[config.mk]
export PLATFORM = asap7
export DESIGN_NAME = heap_ctrl
export DESIGN_NICKNAME = d
export VERILOG_FILES = /design/src/rtl/heap_ctrl.sv
export SDC_FILE = /design/constraint.sdc
export NUM_CORES = 1
export LEC_CHECK = 0
export BUFFER_PORTS_ARGS = -buffer_cell BUFx2_ASAP7_75t_R
export CAP_MARGIN = 20
export CORE_AREA = 1 1 19.9 20.1
export CORNER = TC
export DETAILED_ROUTE_END_ITERATION = 16
export DIE_AREA = 0 0 20.9 21.1
export PLACE_DENSITY = 0.6
export RECOVER_POWER = 100
export SETUP_SLACK_MARGIN = 15.0
export SYNTH_ARGS = -nofsm -noshare
export SYNTH_HDL_FRONTEND = slang
export SYNTH_SLANG_ARGS = --single-unit
[constraint.sdc]
# times in ps, capacitances in fF
create_clock -name clk -period 670 [get_ports clk]
set_clock_uncertainty 15 [all_clocks]
set_input_delay 33.5 -clock clk [delete_from_list [all_inputs] [get_ports clk]]
set_output_delay 33.5 -clock clk [all_outputs]
set_load 2 [all_outputs]
[src/rtl/heap_ctrl.sv]
// Binary heap engine driving one synchronous-read memory port; min-heap by default.
// Define HEAP_MAX_EN to build a max-heap (strict greater-than ordering) instead.
module heap_ctrl #(
  parameter int DW = 32,
  parameter int AW = 5
) (
  input  logic          clk,
  input  logic          rst,
  input  logic          cmd_valid,
  output logic          cmd_ready,
  input  logic          cmd_op,
  input  logic [DW-1:0] cmd_data,
  output logic          rsp_valid,
  output logic [DW-1:0] rsp_data,
  output logic          err,
  output logic [AW:0]   count,
  output logic          full,
  output logic          empty,
  output logic [AW-1:0] mem_addr,
  output logic          mem_we,
  output logic [DW-1:0] mem_din,
  input  logic [DW-1:0] mem_dout
);

  localparam logic [3:0] S_IDLE    = 4'd0;
  localparam logic [3:0] S_PU_RD   = 4'd1;
  localparam logic [3:0] S_PU_CMP  = 4'd2;
  localparam logic [3:0] S_WR      = 4'd3;
  localparam logic [3:0] S_PO_ROOT = 4'd4;
  localparam logic [3:0] S_PO_LAST = 4'd5;
  localparam logic [3:0] S_PD_RDL  = 4'd6;
  localparam logic [3:0] S_PD_RDR  = 4'd7;
  localparam logic [3:0] S_PD_CMP  = 4'd8;
  localparam logic [3:0] S_DONE    = 4'd9;

  localparam logic [AW:0]   DEPTH   = {1'b1, {AW{1'b0}}};
  localparam logic [AW:0]   CNT_ONE = {{AW{1'b0}}, 1'b1};
  localparam logic [AW-1:0] IDX_ONE = {{(AW-1){1'b0}}, 1'b1};
  localparam logic [AW:0]   IDX_TWO = {{(AW-1){1'b0}}, 2'b10};

  function automatic logic better(input logic [DW-1:0] a, input logic [DW-1:0] b);
`ifdef HEAP_MAX_EN
    return a > b;
`else
    return a < b;
`endif
  endfunction

  logic [3:0]    state_q, state_d;
  logic [AW:0]   count_q, count_d;
  logic [AW-1:0] hole_q, hole_d;
  logic [DW-1:0] key_q, key_d;
  logic [DW-1:0] left_q, left_d;
  logic [DW-1:0] rsp_data_q, rsp_data_d;
  logic          err_q, err_d;
  logic          first_q, first_d;

  logic          accept_s, illegal_s, pick_r_s;
  logic [AW-1:0] parent_s, child_idx_s;
  logic [AW:0]   lchild_s, rchild_s;
  logic [DW-1:0] child_val_s;

  // Child indices carry one extra bit so 2i+2 never aliases onto a live node.
  assign parent_s    = (hole_q - IDX_ONE) >> 1;
  assign lchild_s    = {hole_q, 1'b1};
  assign rchild_s    = {hole_q, 1'b0} + IDX_TWO;
  assign pick_r_s    = (rchild_s < count_q) && better(mem_dout, left_q);
  assign child_val_s = pick_r_s ? mem_dout : left_q;
  assign child_idx_s = pick_r_s ? rchild_s[AW-1:0] : lchild_s[AW-1:0];

  assign cmd_ready = (state_q == S_IDLE) && !rst;
  assign accept_s  = cmd_valid && cmd_ready;
  assign illegal_s = cmd_op ? (count_q == '0) : (count_q == DEPTH);

  assign rsp_valid = (state_q == S_WR) || (state_q == S_DONE);
  assign rsp_data  = rsp_data_q;
  assign err       = err_q;
  assign count     = count_q;
  assign full      = (count_q == DEPTH);
  assign empty     = (count_q == '0);

  // Next-state and memory-port decode; writes in the compare states use mem_dout directly.
  always_comb begin
    state_d    = state_q;
    count_d    = count_q;
    hole_d     = hole_q;
    key_d      = key_q;
    left_d     = left_q;
    rsp_data_d = rsp_data_q;
    err_d      = 1'b0;
    first_d    = first_q;
    mem_addr   = '0;
    mem_we     = 1'b0;
    mem_din    = '0;
    case (state_q)
      S_IDLE: begin
        if (accept_s && illegal_s) begin
          err_d = 1'b1;
        end else if (accept_s && !cmd_op) begin
          key_d   = cmd_data;
          hole_d  = count_q[AW-1:0];
          count_d = count_q + CNT_ONE;
          state_d = (count_q == '0) ? S_WR : S_PU_RD;
        end else if (accept_s) begin
          count_d = count_q - CNT_ONE;
          state_d = S_PO_ROOT;
        end else begin
          state_d = S_IDLE;
        end
      end
      S_PU_RD: begin
        mem_addr = parent_s;
        state_d  = S_PU_CMP;
      end
      S_PU_CMP: begin
        mem_addr = hole_q;
        if (better(key_q, mem_dout)) begin
          mem_we  = 1'b1;
          mem_din = mem_dout;
          hole_d  = parent_s;
          state_d = (parent_s == '0) ? S_WR : S_PU_RD;
        end else begin
          state_d = S_WR;
        end
      end
      S_WR: begin
        mem_addr = hole_q;
        mem_we   = 1'b1;
        mem_din  = key_q;
        state_d  = S_IDLE;
      end
      S_PO_ROOT: begin
        mem_addr = '0;
        state_d  = S_PO_LAST;
      end
      S_PO_LAST: begin
        rsp_data_d = mem_dout;
        mem_addr   = count_q[AW-1:0];
        if (count_q == '0) begin
          state_d = S_DONE;
        end else begin
          hole_d  = '0;
          first_d = 1'b1;
          state_d = S_PD_RDL;
        end
      end
      S_PD_RDL: begin
        // The displaced last key lands here only on the first pass.
        if (first_q) begin
          key_d = mem_dout;
        end else begin
          key_d = key_q;
        end
        first_d  = 1'b0;
        mem_addr = lchild_s[AW-1:0];
        state_d  = (lchild_s < count_q) ? S_PD_RDR : S_WR;
      end
      S_PD_RDR: begin
        left_d   = mem_dout;
        mem_addr = rchild_s[AW-1:0];
        state_d  = S_PD_CMP;
      end
      S_PD_CMP: begin
        if (better(child_val_s, key_q)) begin
          mem_addr = hole_q;
          mem_we   = 1'b1;
          mem_din  = child_val_s;
          hole_d   = child_idx_s;
          state_d  = S_PD_RDL;
        end else begin
          state_d = S_WR;
        end
      end
      S_DONE: begin
        state_d = S_IDLE;
      end
      default: begin
        state_d = S_IDLE;
      end
    endcase
  end

  // State registers with synchronous reset; heap memory contents are left as-is.
  always_ff @(posedge clk) begin
    if (rst) begin
      state_q    <= S_IDLE;
      count_q    <= '0;
      hole_q     <= '0;
      key_q      <= '0;
      left_q     <= '0;
      rsp_data_q <= '0;
      err_q      <= 1'b0;
      first_q    <= 1'b0;
    end else begin
      state_q    <= state_d;
      count_q    <= count_d;
      hole_q     <= hole_d;
      key_q      <= key_d;
      left_q     <= left_d;
      rsp_data_q <= rsp_data_d;
      err_q      <= err_d;
      first_q    <= first_d;
    end
  end

endmodule

==> results of run 1 <==
-- state kept, by name, summed over array words and instances, names as in the netlist --
register,flops
first_q,1
count,6
err,1
state_q,4
key_q,32
hole_q,5
rsp_data,32
left_q,32
-- critical path: stages, from the launching register on --
cell	delay, ps
DFFHQNx2	75
OR3x1	45
AO32x1	38
AO211x2	23
AO32x1	34
AOI221x1	40
BUFx6f	31
BUFx6f	19
AOI22x1	11
OR4x1	39
OR4x1	46
NOR3x1	20
AND5x1	48
AOI22x1	17
AND3x4	39
BUFx6f	24
BUFx12f	20
AO21x1	24
BUFx3	21
-- cell families after synthesis --
group,synth area share [%]
buf+inv,10.3
flops,23.4
simple gates,24.0
fa+ha+maj,2.16
xor+xnor,6.35
compound gates,33.8
-- layout make-up --
type                       instances  area (sq um)  share of cell area, %
multi-input combinational        853          93.5                   55.6
sequential                       113          33.0                   19.6
timing repair buffer             333          27.0                   16.0
clock buffer                      27          5.26                   3.13
inverter                         115          5.04                   3.00
tap                              140          4.08                   2.43
clock inverter                     5         0.394                  0.234
-- synthesized netlist by cell type, types with 21 or more instances --
library cell and instances:
OA21x2 39, INVx1 115, AND3x1 29, NOR2x1 25
AO21x1 94, OR2x2 74, AO32x1 23, OR3x1 38
DFFHQNx1 113, BUFx2 98, XOR2x2 21, AND2x2 74
XNOR2x2 27, OA211x2 130, NAND2x1 96
-- timing repair --
| item | CTS | global route |
|---|---|---|
| gates cloned | 2 | 0 |
| endpoints found under the setup margin | 38 | 38 |
| setup buffers | 9 | 2 |
| gates resized for setup | 40 | 7 |
| pin swaps | 23 | 14 |
| hold endpoints to repair | 78 | 0 |
| hold buffers | 101 | 0 |
-- power by group through the flow --
| stage | Combinational [mW] | Clock (mW) | Sequential (mW) |
|---|---|---|---|
| finish | 0.447 | 0.258 | 0.250 |
| global route | 0.463 | 0.268 | 0.251 |
| CTS | 0.440 | 0.260 | 0.250 |
| detailed placement | 0.412 | 0 | 0.256 |
| global placement | 0.412 | 0 | 0.256 |
| floorplan | 0.341 | 0 | 0.246 |
-- layer usage --
metal / vias up / wire length, microns / part of all wire [%]
M2: 7053 / 1590 / 37
M5: 0 / 115 / 2.7
M7: - / 0 / 0
M3: 902 / 2090 / 49
M6: 0 / 0 / 0
M1: 4739 / - / -
M4: 131 / 452 / 11
-- path summary, 6_finish.rpt --
path / from / end / cells after the start
max: hole_q[0] / mem_din[26] / 18
min: mem_dout[9] / left_q[9] / 4
max reg2reg: hole_q[0] / state_q[2] / 18
min reg2reg: first_q / first_q / 2
-- through the flow --
step                      setup WS [ps]  cells  cell area [sq um]
final                             -84.7   1586                168
after global routing               -108   1586                168
after CTS                         -81.8   1585                168
after detailed placement          -1.10   1442                153
after global placement             6.31   1442                153
after floorplan                    39.1   1201                141
==> out/qor.yml, run 1 <==
clock_network:
  worst_skew_pair.late_latency_ps: 88
  cts_made_buffers: 17
  path_clk_slew_ps: 16
  htree_levels: 4
  cts_tree: "built"
  cts_root_buffer: "BUFx4"
  cts.sink_count: 113
  cts.path.max_buffers: 2
power:
  power_switching_share_pct: 35.3
  cellPowerDensity_nw_per_um2: 5680
  power.internal_mw: 0.617
  switchingPower_mw: 0.338
  finalPower_mw: 0.955
  ir_worst_vdd_mv: 2.68
  clock_power_share_pct: 27.0
  power.share.combinational_pct: 46.8
  leakagePower_nw: 178
  seq_power_share_pct: 26.2
timing:
  holdWs_ps: 7.61
  finalSetupViolations: 38
  relSlewSlack_pct: 0.205
  fmax_mhz: 1330
  worst-slew-pin-transition_ps: 319
  final_min_period_over_clock_period_pct: 113
  hold_violations: 0
  fin_crit_period_ps: 755
  final.setup.tns_ps: -2968
  rsz_0062_raised_after_global_routing: "yes"
  post-route-worst-setup-slack_ps: -84.7
  drv_slew: 0
critical_path:
  arrival_ps: 706
  setup.worst_path.end_class: "output pin"
  regToRegSetupSlack_ps: 34
  worst-endpoint-required_ps: 622
  setup.worst_path.class: "reg -> out"
  worst-path-max-fanout: 8
  startpoint_type_of_the_worst_setup_path: "flip-flop"
floorplan:
  i_o_pins: 149
  die_h_microns: 21.1
  start_util_pct: 39.5
  coreArea_sq_um: 356
  die_area_sq_um: 441
  core.rowCount: 70
  horizontal_die_dimension_microns: 20.9
detailed_routing:
  postRouteWirelength_microns: 4250
  viasPerCell: 8.09
  route.antenna.remaining_nets: 0
  routed_wire_length_per_instance_microns: 2.68
  drt_iter0_markers: 397
  drt_first_pass_iters: 4
  drcViolationCount: 0
  dr_total_vias: 12825
placed_design:
  hpwlAfterDp_microns: 2950
  gpl_wtd_cong: 0.589
  numPortBuffers: 148
synthesis:
  mappedNetlistNets: 1271
  syn_avg_cell_area_sq_um: 0.117
  seq_area_frac_synth_pct: 23.4
  synth.top_cell.area_share_pct: 23.4
  synth-main-ff-cell: "DFFHQNx1"
  synth_cell_type_count: 43
  post_synth_inst_count: 1201
  cell_type_with_the_highest_aggregate_area_in_the_netlist: "DFFHQNx1"
  netlist_area_sq_um: 141
  synthesized_flop_and_latch_total: 113
  synthArstFlopShare_pct: 0
  yosys_warnings: 1
  most_area_consuming_cells_after_synthesis: "DFFHQNx1 (23%), OA211x2 (11%), NAND2x1 (6.0%)"
finish:
  area_delta_synth_final_pct: 19.7
  antenna_cells: 0
  layout.cells.most_common: "BUFx2"
  post_route_utilization_pct: 47.2
  drive_gt1_share_pct: 54.8
  nets: 1503
  mostFrequentLayoutCells: "BUFx2 (238), OA211x2 (130), INVx1 (114), DFFHQNx1 (112), NAND2x1 (96)"
  layout.filler_cells: 1948
grt:
  grt_use_m2_pct: 26.3
  globalRouteOverflowTotal: 0
  number_of_global_route_vias_before_repair: 11529
  grt_max_degree: 104
  grt_usage_pct: 11.5
  grt-busiest-layer: "M2"
  grtUsagem4_pct: 3.54
  global_route_wire_length_before_repair_microns: 6360
  global_route.usage.m3_pct: 23.2
job:
  max_cap_viol_count: 0
outcome:
  run_status: "finished with violations"
  violations: "negative setup slack"
hold_path:
  timing.hold.worst.class: "in -> reg"
No activity file was read; power rests on OpenSTA's default activity.
==> run 2, diff against run 1 <==
==> constraint.sdc (replaced) <==
# times in ps, capacitances in fF
create_clock -name clk -period 962 [get_ports clk]
set_clock_uncertainty 15 [all_clocks]
set_input_delay 48.1 -clock clk [delete_from_list [all_inputs] [get_ports clk]]
set_output_delay 48.1 -clock clk [all_outputs]
set_load 2 [all_outputs]
==> run 2 against run 1 <==
Against the previous run:
- the flow finishes with violations (max-slew violations)
- routed wire length is 5.9% lower
- via count is 6.2% lower
- worst setup slack better by 120 ps
- worst hold slack got worse by 2.6 ps
- cell area decreased by 6.8%
- critical path depth fell by 2
- cell count fell by 7.5%
- power shrank 34%
- sequential share of layout area increased by 1.4 points
- flip-flop and latch count did not move
- largest cell class unchanged
- die area unchanged
- combinational power fell by 38%
==> out/qor.yml, run 2 (same netlist as run 1, synthesis figures left out) <==
detailed_routing:
  drcViolationCount: 0  # unchanged
  routed_wire_length_per_instance_microns: 2.72  # +1.7%
  postRouteWirelength_microns: 4000  # -5.9%
  dr_total_vias: 12032  # -6.2%
  viasPerCell: 8.20  # +1.4%
  drt_iter0_markers: 325  # -18%
  route.m3.wl_microns: 1990  # -5.0%
  route.antenna.remaining_nets: 0  # unchanged
  m4RoutedLength_microns: 347  # -23%
  drt_first_pass_iters: 4  # unchanged
  route.layer.m2.wl_microns: 1570  # -1.3%
critical_path:
  worst-endpoint-required_ps: 899  # +277 ps
  critical_path.cell_chain: "INVx1, AND3x1, AO211x2, AO32x1, AO221x1, BUFx3, OR3x1, OA21x2, XNOR2x2, OA211x2, AO221x1, AOI22x1, AND3x1, BUFx6f, AO221x1, BUFx2"
  crit_cells: 16  # -2
  timing.reg2reg.worst_path_depth: 14  # -4
  number_of_buffer_and_inverter_stages_on_the_critical_path: 4  # -1
  critPathMostFrequentCell: "AO221x1"
  critPathTopFamily: "compound AO/OA/AOI/OAI gates"
  arrival_ps: 859  # +153 ps
  cp_slowest_cell: "DFFHQNx1"
  setup.worst_path.end_class: "output pin"
  startpoint_type_of_the_worst_setup_path: "flip-flop"
  cp_slowest_stage_delay_ps: 97  # +22 ps
  setup.worst_path.class: "reg -> out"
  worst-path-max-fanout: 21  # +13
job:
  max_cap_viol_count: 0  # unchanged
power:
  cellPowerDensity_nw_per_um2: 4030  # -29%
  ir_worst_vdd_mv: 1.30  # -52%
  leakagePower_nw: 158  # -11%
placed_design:
  hpwlAfterDp_microns: 2750  # -6.9%
  gpl_wtd_cong: 0.589  # -0.12%
  numPortBuffers: 148  # unchanged
  total_placed_cells_including_tap_cells: 1382  # -4.2%
floorplan:
  die_h_microns: 21.1  # unchanged
  start_util_pct: 39.5  # unchanged
  coreArea_sq_um: 356  # unchanged
  horizontal_die_dimension_microns: 20.9  # unchanged
  core.rowCount: 70  # unchanged
  die_area_sq_um: 441  # unchanged
  i_o_pins: 149  # unchanged
grt:
  globalRouteOverflowTotal: 0  # unchanged
  grt_max_degree: 104  # unchanged
  global_route_wire_length_before_repair_microns: 5950  # -6.5%
  number_of_global_route_vias_before_repair: 10759  # -6.7%
  grt_usage_pct: 10.7  # -0.80 points
finish:
  area_delta_synth_final_pct: 11.6
  layout.filler_cells: 1928  # -1.0%
  final-instance-count-excl-fill: 1467  # -7.5%
  layout.cells.most_common: "BUFx2"
  drive_gt1_share_pct: 50.6  # -4.2 points
  antenna_cells: 0  # unchanged
  nets: 1385  # -7.9%
  mostFrequentLayoutCells: "BUFx2 (206), OA211x2 (130), INVx1 (114), DFFHQNx1 (113), NAND2x1 (95)"
hold_path:
  timing.hold.worst.class: "in -> reg"
  hold_depth: 4  # unchanged
clock_network:
  htree_levels: 4  # unchanged
  path_clk_slew_ps: 15  # about the same
  cts.sink_count: 113  # unchanged
  cts_made_buffers: 17  # unchanged
  cts_tree: "built"
  cts.path.max_buffers: 2  # unchanged
  cts_root_buffer: "BUFx4"
  worst_skew_pair.late_latency_ps: 87  # about the same
timing:
  final_min_period_over_clock_period_pct: 95.9
  relSlewSlack_pct: -15.2  # -15 points
  fin_crit_period_ps: 922
  finalSetupViolations: 0  # -100%
  rsz_0062_raised_after_global_routing: "no"
  worst-slew-pin-transition_ps: 369  # +49.3 ps
  drv_slew: 41  # +41
  fmax_mhz: 1080
  final.setup.tns_ps: 0  # +2968 ps
  hold_violations: 0  # unchanged
outcome:
  run_status: "finished with violations"
  violations: "max-slew violations"
==> run 2: cell types whose count changed in the layout (fill, tap and decap cells not counted), moves of 2 or more <==
cell / previous run / this run
BUFx3: 81 / 9
BUFx2: 238 / 206
BUFx6f: 15 / 3
BUFx12f: 2 / 0
==> run 2: worst reg2reg max path, stage delays in order (launching register included) <==
cell and delay, ps:
DFFHQNx1 97, INVx1 56, AND3x1 38, AO211x2 25, AO32x1 30, AO221x1 79
BUFx3 59, OR3x1 30, OA21x2 27, XNOR2x2 38, OA211x2 37, AO221x1 41
AOI22x1 25, AND3x1 81, OA21x2 45
==> run 2: metal layers <==
metal / track usage, % / part of all wire (%) / up-vias
M7: 0 / 0 / -
M6: 0 / 0 / 0
M5: 2.23 / 2.3 / 0
M4: 2.84 / 8.7 / 120
M3: 21.9 / 50 / 728
M2: 24.9 / 39 / 6680
M1: - / - / 4504
==> run 2: worst paths after layout <==
path / to / startpoint / slack, ps
min: state_q[0] / cmd_op / 5
max reg2reg: state_q[2] / hole_q[0] / 226
max: mem_din[3] / hole_q[0] / 40
min reg2reg: first_q / first_q / 54
==> run 2: area by class of cell <==
cell class | count | area, sq um | share of cell area [%]
clock buffers | 25 | 4.99 | 3.18
clock inverters | 6 | 0.467 | 0.297
inverters | 115 | 5.04 | 3.22
flip-flops and latches | 113 | 33.0 | 21.0
well taps | 140 | 4.08 | 2.60
repair buffers | 215 | 16.0 | 10.2
multi-input cells | 853 | 93.3 | 59.5
==> run 2: power breakdown <==
| group | switching [mW] | internal, mW |
|---|---|---|
| clock network | 0.0638 | 0.109 |
| logic | 0.143 | 0.136 |
| registers | 0.0216 | 0.158 |
| total | 0.228 | 0.403 |
==> run 2: repair_timing <==
| item | 4_1_cts | 5_1_grt |
|---|---|---|
| resized for setup | 0 | 2 |
| setup buffers | 0 | 3 |
| endpoints found under the setup margin | 0 | 21 |
| hold buffers | 50 | 1 |
| endpoints found under the hold margin | 53 | 1 |
==> run 2: metrics by stage <==
step / setup slack (ps) / hold slack (ps) / power, mW / instance area, sq um / util, %
floorplan: 316 / 52.4 / 0.409 / 141 / -
CTS: 23.0 / 1.72 / 0.625 / 156 / 43.9
global placement: 126 / 54.1 / 0.450 / 147 / 41.4
finish: 39.6 / 5.03 / 0.632 / 157 / 44.0
detailed placement: 117 / 54.4 / 0.450 / 147 / 41.4
global route: 16.8 / 0.551 / 0.650 / 157 / 44.0
==> run 3, diff against run 2 <==
--- a/config.mk
+++ b/config.mk
@@ -5,7 +5,7 @@
 export SDC_FILE = /design/constraint.sdc
 export NUM_CORES = 1
 export LEC_CHECK = 0
-export BUFFER_PORTS_ARGS = -buffer_cell BUFx2_ASAP7_75t_R
+export BUFFER_PORTS_ARGS = -buffer_cell BUFx3_ASAP7_75t_R
 export CAP_MARGIN = 20
 export CORE_AREA = 1 1 19.9 20.1
 export CORNER = TC
==> run 3 against run 2 <==
Against the previous run:
- the run now ends clean
- sequential power is essentially flat
- via count is 0.23% lower
- clock power is 10% lower
- largest cell class unchanged
==> out/qor.yml, run 3 (same netlist as run 1, synthesis figures left out) <==
detailed_routing:
  highest-signal-layer: "M5"
  route.m3.wl_microns: 1980  # -0.25%
  route.antenna.remaining_nets: 0  # unchanged
  dr_total_vias: 12004  # -0.23%
  route.layer.m2.wl_microns: 1560  # -0.51%
  drcViolationCount: 0  # unchanged
  drt_first_pass_iters: 6  # +2
  drt_iter0_markers: 311  # -4.3%
  postRouteWirelength_microns: 4020  # +0.50%
  routed_wire_length_per_instance_microns: 2.74  # +0.57%
  viasPerCell: 8.19  # -0.16%
  m4RoutedLength_microns: 368  # +6.1%
critical_path:
  regToRegSetupSlack_ps: 222  # -3 ps
  critical_path.cell_chain: "OR4x1, XNOR2x2, AND2x2, OR4x1, AO21x1, BUFx2, OR3x1, OA21x2, AO32x1, AO32x1, AO221x1, AOI22x1, AND3x1, BUFx6f, AO222x2, BUFx2"
  crit-reg2reg-launch: "hole_q[2]"
  worst-path-max-fanout: 21  # unchanged
  critPathTopFamily: "compound AO/OA/AOI/OAI gates"
  timing.reg2reg.worst_path_depth: 14  # unchanged
  number_of_buffer_and_inverter_stages_on_the_critical_path: 3  # -1
  arrival_ps: 859  # about the same
  worst_r2r_endpoint: "state_q[2]"
  setup.worst_path.class: "reg -> out"
  worst-endpoint-required_ps: 899  # about the same
  setup.worst_path.end_class: "output pin"
  startpoint_type_of_the_worst_setup_path: "flip-flop"
  cp_slowest_cell: "DFFHQNx1"
  cp_slowest_stage_delay_ps: 99  # +2 ps
floorplan:
  die_area_sq_um: 441  # unchanged
  coreArea_sq_um: 356  # unchanged
  die_h_microns: 21.1  # unchanged
  horizontal_die_dimension_microns: 20.9  # unchanged
  i_o_pins: 149  # unchanged
  start_util_pct: 39.5  # unchanged
  core.rowCount: 70  # unchanged
timing:
  worst-slew-pin-transition_ps: 301  # -68.0 ps
  rsz_0062_raised_after_global_routing: "no"
  fmax_mhz: 1080  # about the same
  final_min_period_over_clock_period_pct: 95.8  # about the same
  drv_slew: 0  # -100%
  finalSetupViolations: 0  # unchanged
  relSlewSlack_pct: 6.07  # +21 points
  fin_crit_period_ps: 922  # -0.423 ps
  final.setup.tns_ps: 0  # unchanged
  hold_violations: 0  # unchanged
clock_network:
  htree_levels: 4  # unchanged
  cts_made_buffers: 17  # unchanged
  cts.sink_count: 113  # unchanged
  path_clk_slew_ps: 15  # about the same
  worst_skew_pair.late_latency_ps: 86  # about the same
  cts.path.max_buffers: 2  # unchanged
  cts_root_buffer: "BUFx4"
  cts_tree: "built"
power:
  power.share.combinational_pct: 45.5  # +1.4 points
  power_switching_share_pct: 36.4  # +0.26 points
  power.internal_mw: 0.391  # -3.1%
  leakagePower_nw: 160  # +0.70%
  clock_power_share_pct: 25.3  # -2.1 points
  seq_power_share_pct: 29.2  # +0.8 points
  ir_worst_vdd_mv: 1.30  # +0.13%
  cellPowerDensity_nw_per_um2: 3910  # -2.9%
  switchingPower_mw: 0.224  # -2.0%
placed_design:
  hpwlAfterDp_microns: 2760  # +0.64%
  total_placed_cells_including_tap_cells: 1380  # -0.14%
  gpl_wtd_cong: 0.603  # +2.4%
  numPortBuffers: 148  # unchanged
finish:
  nets: 1385  # unchanged
  drive_gt1_share_pct: 50.6  # about the same
  area_delta_synth_final_pct: 11.8
  layout.cells.most_common: "BUFx2"
  final-instance-count-excl-fill: 1466  # -0.068%
  mostFrequentLayoutCells: "BUFx2 (139), OA211x2 (130), INVx1 (114), DFFHQNx1 (113), NAND2x1 (95)"
  antenna_cells: 0  # unchanged
grt:
  grt_max_degree: 104  # unchanged
  grt_usage_pct: 10.8  # +0.084 points
  globalRouteOverflowTotal: 0  # unchanged
  global_route_wire_length_before_repair_microns: 5970  # +0.37%
  number_of_global_route_vias_before_repair: 10722  # -0.34%
outcome:
  run_status: "finished, final reports clean"
job:
  max_cap_viol_count: 0  # unchanged
hold_path:
  startpoint_of_the_worst_hold_path: "mem_dout[8]"
  worstHoldEndpoint: "left_q[8]"
  timing.hold.worst.class: "in -> reg"
  hold_depth: 3  # -1
-- run 3: cell types whose count changed in the layout (fill, tap and decap cells not counted), sizes merged --
cell / previous run / this run
BUF: 240 / 242
INV: 121 / 118
-- run 3: final cells by class --
class | count | area [sq um]
multi-input cells | 853 | 93.3
inverters | 115 | 5.04
repair buffers | 215 | 17.1
clock buffers | 27 | 4.58
fillers | 1960 | 199
flip-flops and latches | 113 | 33.0
clock inverters | 3 | 0.219
well taps | 140 | 4.08
-- run 3: per-layer routing --
| metal | global-route usage [%] | vias to the layer above |
|---|---|---|
| M7 | 0 | - |
| M1 | - | 4506 |
| M4 | 3.10 | 113 |
| M5 | 2.59 | 0 |
| M2 | 24.7 | 6618 |
| M3 | 22.0 | 767 |
| M6 | 0 | 0 |
-- run 3: how the worst max path moves through the flow --
| stage | start | cells after the start | to |
|---|---|---|---|
| floorplan | left_q[22] | 16 | mem_din[19] |
| finish | hole_q[2] | 16 | mem_din[23] |
| global route | hole_q[2] | 16 | mem_din[17] |
| CTS | hole_q[0] | 16 | mem_din[23] |
| detailed placement | hole_q[0] | 16 | mem_din[23] |
| global placement | hole_q[2] | 16 | mem_din[19] |
-- run 3: per-stage QoR --
stage	power (mW)	hold slack, ps	area (sq um)	utilization (%)	worst slack (ps)
final	0.614	4.80	157	44.1	40.0
after global routing	0.633	0.333	157	44.1	16.1
after CTS	0.613	1.13	158	44.3	18.8
after detailed placement	0.455	54.2	149	41.9	116
after global placement	0.455	53.9	149	41.9	129
after floorplan	0.409	52.4	141	-	316
-- run 3: worst register-to-register path, stage by stage, from the launching register on --
cell and delay (ps):
DFFHQNx1 99, OR4x1 55, XNOR2x2 29, AND2x2 20
OR4x1 41, AO21x1 76, BUFx2 65, OR3x1 37
OA21x2 23, AO32x1 33, AO32x1 35, AO221x1 44
AOI22x1 25, AND3x1 81, OA21x2 47
-- run 3: power groups by stage --
stage               logic, mW  clock network [mW]  registers, mW
floorplan               0.237                   0          0.172
global placement        0.271                   0          0.183
detailed placement      0.272                   0          0.183
CTS                     0.277               0.157          0.179
global route            0.291               0.162          0.180
finish                  0.279               0.155          0.180
-- run 3: repair_timing --
action,in CTS,in global routing
setup endpoints to repair,0,24
endpoints found under the hold margin,56,0
gates resized for setup,0,2
hold buffers,52,0
setup buffers,0,3
